<file path="config.mk">
export PLATFORM = asap7
export DESIGN_NAME = gpio_serial_port
export DESIGN_NICKNAME = d
export VERILOG_FILES = /design/src/rtl/gpio_serial_port.sv
export SDC_FILE = /design/constraint.sdc
export NUM_CORES = 1
export LEC_CHECK = 0
export BUFFER_PORTS_ARGS = -buffer_cell BUFx3_ASAP7_75t_R
export CAP_MARGIN = 10
export CORE_MARGIN = 1
export CORE_UTILIZATION = 38
export CORNER = TC
export CTS_CLUSTER_DIAMETER = 8
export DETAILED_ROUTE_END_ITERATION = 6
export PLACE_DENSITY_LB_ADDON = 0.3
export SLEW_MARGIN = 25
export SYNTH_ARGS = -nofsm -noshare
export SYNTH_HDL_FRONTEND = slang
export SYNTH_SLANG_ARGS = --single-unit
</file>
<file path="constraint.sdc">
# times in ps, capacitances in fF
create_clock -name rclk -period 530 [get_ports rclk]
set_clock_uncertainty 20 [all_clocks]
set_input_delay 106 -clock rclk [delete_from_list [all_inputs] [get_ports rclk]]
set_output_delay 106 -clock rclk [all_outputs]
set_load 2 [all_outputs]
</file>
<file path="src/rtl/gpio_serial_port.sv">
// Half-duplex serial GPIO port: start + DATA_W data bits + optional parity + stop, with valid/ready on both paths.
// Define GPIO_SERIAL_PARITY_EN to insert and check an even-parity bit between the data and the stop bit.
module gpio_serial_port #(
    parameter int DATA_W = 8,
    parameter int DIV_W  = 8
) (
    input  logic              rclk,
    input  logic              rrst_n,
    input  logic              direction,
    input  logic              msb_first,
    input  logic [DIV_W-1:0]  baud_div,
    input  logic [DATA_W-1:0] tx_data,
    input  logic              tx_valid,
    output logic              tx_ready,
    output logic [DATA_W-1:0] rx_data,
    output logic              rx_valid,
    input  logic              rx_ready,
    input  logic              gpio_in,
    output logic              gpio_out,
    output logic              gpio_oe,
    output logic              tx_done,
    output logic              rx_frame_err,
    output logic              rx_overrun,
    output logic              rx_parity_err
);
    localparam int CNT_W = $clog2(DATA_W);
    localparam logic [CNT_W-1:0] LAST_BIT = CNT_W'(DATA_W - 1);

    localparam logic [2:0] ST_IDLE   = 3'd0;
    localparam logic [2:0] ST_START  = 3'd1;
    localparam logic [2:0] ST_DATA   = 3'd2;
`ifdef GPIO_SERIAL_PARITY_EN
    localparam logic [2:0] ST_PARITY = 3'd3;
`endif
    localparam logic [2:0] ST_STOP   = 3'd4;
    localparam logic [2:0] ST_BREAK  = 3'd5;

    logic sync1, sync2, line, line_prev;
    logic abort, rx_run;

    always_ff @(posedge rclk or negedge rrst_n) begin
        if (!rrst_n) begin
            sync1     <= 1'b1;
            sync2     <= 1'b1;
            line_prev <= 1'b1;
        end else begin
            sync1     <= gpio_in;
            sync2     <= sync1;
            line_prev <= sync2;
        end
    end

    assign line = sync2;
    // gpio_oe is the registered direction, so any difference means the mode just flipped
    assign abort  = direction ^ gpio_oe;
    assign rx_run = ~direction & ~gpio_oe;

    logic [2:0]        tx_state;
    logic [DIV_W-1:0]  tx_timer, tx_div;
    logic              tx_msb;
    logic [DATA_W-1:0] tx_shreg, tx_shifted;
    logic [CNT_W-1:0]  tx_cnt;
    logic              tx_bit, tx_tick;
`ifdef GPIO_SERIAL_PARITY_EN
    logic              tx_par;
`endif

    assign tx_ready   = (tx_state == ST_IDLE) & direction & gpio_oe;
    assign tx_tick    = (tx_timer == '0);
    assign tx_bit     = tx_msb ? tx_shreg[DATA_W-1] : tx_shreg[0];
    assign tx_shifted = tx_msb ? {tx_shreg[DATA_W-2:0], 1'b0} : {1'b0, tx_shreg[DATA_W-1:1]};

    // The last stop cycle overlaps IDLE, so a queued word starts with no idle gap
    always_ff @(posedge rclk or negedge rrst_n) begin
        if (!rrst_n) begin
            tx_state <= ST_IDLE;
            tx_timer <= '0;
            tx_div   <= '0;
            tx_msb   <= 1'b0;
            tx_shreg <= '0;
            tx_cnt   <= '0;
            gpio_out <= 1'b1;
            gpio_oe  <= 1'b0;
            tx_done  <= 1'b0;
`ifdef GPIO_SERIAL_PARITY_EN
            tx_par   <= 1'b0;
`endif
        end else begin
            gpio_oe <= direction;
            tx_done <= 1'b0;
            if (abort) begin
                tx_state <= ST_IDLE;
                gpio_out <= 1'b1;
            end else begin
                case (tx_state)
                    ST_IDLE: if (tx_valid && tx_ready) begin
                        tx_shreg <= tx_data;
                        tx_msb   <= msb_first;
                        tx_div   <= baud_div;
                        tx_timer <= baud_div;
                        gpio_out <= 1'b0;
                        tx_state <= ST_START;
`ifdef GPIO_SERIAL_PARITY_EN
                        tx_par   <= ^tx_data;
`endif
                    end
                    ST_START: if (tx_tick) begin
                        gpio_out <= tx_bit;
                        tx_shreg <= tx_shifted;
                        tx_cnt   <= '0;
                        tx_timer <= tx_div;
                        tx_state <= ST_DATA;
                    end else tx_timer <= tx_timer - DIV_W'(1);
                    ST_DATA: if (tx_tick) begin
                        if (tx_cnt == LAST_BIT) begin
`ifdef GPIO_SERIAL_PARITY_EN
                            gpio_out <= tx_par;
                            tx_timer <= tx_div;
                            tx_state <= ST_PARITY;
`else
                            gpio_out <= 1'b1;
                            if (tx_div == '0) begin
                                tx_state <= ST_IDLE;
                                tx_done  <= 1'b1;
                            end else begin
                                tx_timer <= tx_div - DIV_W'(1);
                                tx_state <= ST_STOP;
                            end
`endif
                        end else begin
                            gpio_out <= tx_bit;
                            tx_shreg <= tx_shifted;
                            tx_cnt   <= tx_cnt + CNT_W'(1);
                            tx_timer <= tx_div;
                        end
                    end else tx_timer <= tx_timer - DIV_W'(1);
`ifdef GPIO_SERIAL_PARITY_EN
                    ST_PARITY: if (tx_tick) begin
                        gpio_out <= 1'b1;
                        if (tx_div == '0) begin
                            tx_state <= ST_IDLE;
                            tx_done  <= 1'b1;
                        end else begin
                            tx_timer <= tx_div - DIV_W'(1);
                            tx_state <= ST_STOP;
                        end
                    end else tx_timer <= tx_timer - DIV_W'(1);
`endif
                    ST_STOP: if (tx_tick) begin
                        tx_state <= ST_IDLE;
                        tx_done  <= 1'b1;
                    end else tx_timer <= tx_timer - DIV_W'(1);
                    default: tx_state <= ST_IDLE;
                endcase
            end
        end
    end

    logic [2:0]        rx_state;
    logic [DIV_W-1:0]  rx_timer, rx_div;
    logic              rx_msb;
    logic [DATA_W-1:0] rx_shreg;
    logic [CNT_W-1:0]  rx_cnt;
    logic              rx_tick, stop_sample, good_stop;
`ifdef GPIO_SERIAL_PARITY_EN
    logic              rx_par;
`endif

    assign rx_tick = (rx_timer == '0);

    always_ff @(posedge rclk or negedge rrst_n) begin
        if (!rrst_n) begin
            rx_state <= ST_IDLE;
            rx_timer <= '0;
            rx_div   <= '0;
            rx_msb   <= 1'b0;
            rx_shreg <= '0;
            rx_cnt   <= '0;
`ifdef GPIO_SERIAL_PARITY_EN
            rx_par   <= 1'b0;
`endif
        end else if (!rx_run) begin
            rx_state <= ST_IDLE;
        end else begin
            case (rx_state)
                ST_IDLE: if (line_prev && !line) begin
                    rx_timer <= baud_div >> 1;
                    rx_div   <= baud_div;
                    rx_msb   <= msb_first;
                    rx_state <= ST_START;
                end
                ST_START: if (rx_tick) begin
                    rx_timer <= rx_div;
                    rx_cnt   <= '0;
                    rx_state <= line ? ST_IDLE : ST_DATA;
`ifdef GPIO_SERIAL_PARITY_EN
                    rx_par   <= 1'b0;
`endif
                end else rx_timer <= rx_timer - DIV_W'(1);
                ST_DATA: if (rx_tick) begin
                    rx_shreg <= rx_msb ? {rx_shreg[DATA_W-2:0], line} : {line, rx_shreg[DATA_W-1:1]};
                    rx_timer <= rx_div;
                    rx_cnt   <= rx_cnt + CNT_W'(1);
`ifdef GPIO_SERIAL_PARITY_EN
                    rx_par   <= rx_par ^ line;
                    if (rx_cnt == LAST_BIT) rx_state <= ST_PARITY;
`else
                    if (rx_cnt == LAST_BIT) rx_state <= ST_STOP;
`endif
                end else rx_timer <= rx_timer - DIV_W'(1);
`ifdef GPIO_SERIAL_PARITY_EN
                ST_PARITY: if (rx_tick) begin
                    rx_par   <= rx_par ^ line;
                    rx_timer <= rx_div;
                    rx_state <= ST_STOP;
                end else rx_timer <= rx_timer - DIV_W'(1);
`endif
                ST_STOP: if (rx_tick) begin
                    rx_state <= line ? ST_IDLE : ST_BREAK;
                end else rx_timer <= rx_timer - DIV_W'(1);
                ST_BREAK: if (line) rx_state <= ST_IDLE;
                default: rx_state <= ST_IDLE;
            endcase
        end
    end

    assign stop_sample  = rx_run & (rx_state == ST_STOP) & rx_tick;
    assign rx_frame_err = stop_sample & ~line;
`ifdef GPIO_SERIAL_PARITY_EN
    assign rx_parity_err = stop_sample & line & rx_par;
    assign good_stop     = stop_sample & line & ~rx_par;
`else
    assign rx_parity_err = 1'b0;
    assign good_stop     = stop_sample & line;
`endif
    assign rx_overrun = good_stop & rx_valid & ~rx_ready;

    // A word completing in the same cycle the consumer takes the old one simply replaces it
    always_ff @(posedge rclk or negedge rrst_n) begin
        if (!rrst_n) begin
            rx_data  <= '0;
            rx_valid <= 1'b0;
        end else if (good_stop && (!rx_valid || rx_ready)) begin
            rx_data  <= rx_shreg;
            rx_valid <= 1'b1;
        end else if (rx_valid && rx_ready) begin
            rx_valid <= 1'b0;
        end
    end

endmodule
</file>
==> key figures <==
Floorplanning
  – Die Ht: between 15 and 20 um
  – Row cnt: 50
  – Ports: 39
  – Die X: approximately 16 um
  – Core Box Area: between 150 and 200 um^2
  – Die area: 246 um^2
  – Starting Density: between 30% and 40%

Finish
  – Synth-to-Final Area Change: 12.5%
  – Diodes inserted: 0
  – Area of the multi-input gates: approximately 36 um^2
  – Final core utilization: 43.6%
  – Fill count: 961
  – Nets@finish: 633
  – Share of cells above drive strength 1: around 30%
  – Final Instance Area: around 80 um^2
  – FF+latch area: 29.2 um^2

Placed design
  – Final RePlAce weighted congestion: roughly 0.53
  – Port bufs: 37
  – Post-DP HPWL: 993 um
  – Placed cell area: about 80 um^2

GRT
  – GR Layer Usage M3: between 10 and 15%
  – M4 Usage GRT: around 1.3%
  – First-pass GRT wire length: ~2200 um
  – GRT overflow: 0
  – Layer with the highest usage: M2
  – GR Layer Usage M2: 15.5%
  – Largest net degree at the start of global routing: between 50 and 60
  – Vias in the first global route: approximately 4500
  – GRT Util Overall: 6.80%

Worst setup path
  – R2R depth: 6
  – Crit path to: rx_overrun
  – Reg2Reg Setup Slack: approximately 130 ps
  – Critical R2R Launch: tx_state[1]
  – Required @ worst endpoint: just over 400 ps
  – Reg-to-Reg End: tx_timer[4]
  – Crit end category: output port
  – CP most frequent cell: INVx1
  – Crit path from: rx_timer[0]
  – Crit path cell chain: AND4x2, AND5x2, INVx1, OR4x1, OR3x1, INVx1, BUFx3
  – Arr. time, crit path: 376 ps
  – CP max-delay cell: DFFASRHQNx1
  – Crit-path max FO: 10
  – Critical Path Max Stage Delay: ~80 ps
  – Critical Path Source Type: flop
  – Setup CP Type: reg2out

Routing
  – First-pass DRT Iterations: 3
  – Via-per-instance ratio: ~6.9
  – Post-route DRC: 0
  – Vias post-DR: roughly 5000
  – Post-Route WL: ~1300 um
  – DR WL/cell: 1.88 um
  – Iteration-0 DRC Markers: ~120
  – Post-route ant nets: 0

Logic synthesis
  – Seq/Total Area, Yosys: roughly two fifths
  – Syn Std Cell Area: between 70 and 80 um^2
  – Gate Count Post-Synth: roughly 510
  – Post-synth top area share: about two fifths
  – Syn Area/Cell: roughly 0.14 um^2
  – Count leader, synth: DFFASRHQNx1
  – Synth area leaders: DFFASRHQNx1 (41%), OA21x2 (8.9%), NAND2x1 (8.0%)
  – Synth async-reset ratio: 100%
  – Yosys cell types: between 40 and 50
  – Most common library cells after synthesis: DFFASRHQNx1 (77), NAND2x1 (65), OA21x2 (62), INVx1 (61), AO21x1 (46)
  – Post-synth top area cell: DFFASRHQNx1
  – Yosys Warn Count: 1
  – #FFs+latches synth: 77
  – Synth Flop Type: DFFASRHQNx1

Power and ir drop
  – VDD IR-drop max: 1.70 mV
  – Overall power: between 0.0006 and 0.0007 W
  – Leak: 58.7 nW
  – PD cells: about 7600 nW/um^2

Status
  – Outcome: finished, final reports clean

Timing
  – Worst-margin pin slew: roughly 190 ps
  – Slew headroom: about two fifths
  – Min cycle time layout: 502 ps
  – RSZ-0062 raised after global routing: no
  – Fin. Hold Viols: 0
  – Crit share post-route: between 90% and 100%
  – Setup TNS: 0 ps
  – Slew Viols, Final: 0
  – Max frequency: 1990 MHz
  – Final setup viols: 0

CTS
  – CTS Sinks: 77
  – Total CTS buffers: 9
  – Max H-tree Level: 3
  – CTS tree: built
  – Clock buffer depth: 2
  – Clk slew on worst S/H paths: between 20 and 25 ps
  – Hold Buf Count CTS: 0
  – Clk Tree Root Cell: BUFx4
  – Resized Gates After CTS: 0
  – Worst-Skew Late Latency: 64 ps
  – # Post-CTS Setup Buffers: 0

Worst hold path
  – Worst Hold Class: in2reg

Flow run
  – MaxCap Viol Count: 0
## flip-flops by register name (all words and copies together) (netlist names)
register,cells
rx_valid,1
tx_msb,1
rx_div,8
gpio_out,1
tx_cnt,3
line_prev,1
rx_timer,8
line,1
rx_state,3
tx_state,3
rx_shreg,8
tx_done,1
tx_shreg,8
tx_timer,8
rx_msb,1
rx_cnt,3
gpio_oe,1
sync1,1
rx_data,8
tx_div,8
## power by group
| part | total (W) | internal, W | switching [W] |
|---|---|---|---|
| Sequential | 0.000267 | 0.000208 | 0.0000594 |
| Clock | 0.000121 | 0.0000607 | 0.0000605 |
| Combinational | 0.000220 | 0.000118 | 0.000102 |
## worst min-delay path by stage
stage	slack, ps	start	depth (start not counted)	to
CTS	15	gpio_in	1	sync1
detailed placement	28	sync1	1	line
finish	18	gpio_in	1	sync1
floorplan	27	sync1	1	line
global placement	27	sync1	1	line
global route	12	gpio_in	1	sync1
## per-stage QoR
stage	cells	hold WS (ps)	setup slack [ps]
floorplan	589	26.6	126
global placement	699	27.1	102
detailed placement	699	27.5	98.9
CTS	715	15.0	23.9
global route	715	12.5	13.1
finish	715	18.1	27.5
## cell usage in the layout, fill, tap and decap left out, drive strengths merged, types with 8 or more instances in the layout
| cell type | instances |
|---|---|
| XOR2 | 8 |
| NOR2 | 9 |
| OA211 | 16 |
| OA21 | 62 |
| DFFASRHQN | 77 |
| BUF | 55 |
| OAI21 | 9 |
| AOI21 | 18 |
| TIEHI | 77 |
| OR3 | 12 |
| AO21 | 46 |
| NAND2 | 67 |
| AO32 | 11 |
| AND3 | 17 |
| AND4 | 10 |
| AND2 | 10 |
| INV | 64 |
## kinds of logic after synthesis
logic type / synth area share, %
AOI/OAI and AO/OA: 27.6
xor gates and xnor gates: 2.93
adders and majority gates: 0.389
buffers and inverters: 7.76
DFF: 41.0
other: 0.123
and+or+nand+nor: 20.2
## per-layer routing
layer  share of wire (%)  vias up  wire length (um)
M1                     -     1892                 -
M2                    39     2824               530
M3                    51      190               683
M4                   5.9       43                79
M5                   3.6        0                48
M6                     0        0                 0
M7                     0        -                 0
## area by class of cell
class,count,area share (%)
Multi-Input combinational cell,341,45.4
Sequential cell,77,36.4
Timing Repair Buffer,41,4.48
Tie cell,78,4.26
Tap cell,100,3.64
Inverter,62,3.40
Clock buffer,14,2.15
Clock inverter,2,0.200
## worst max-delay path, delay by kind of cell, from the launching register on
| kind | cells | cell delay [ps] |
|---|---|---|
| buffers and inverters | 3 | 41 |
| AND/OR/NAND/NOR | 4 | 189 |
| flip-flops | 1 | 81 |
Power figures use the tool's default switching activity.
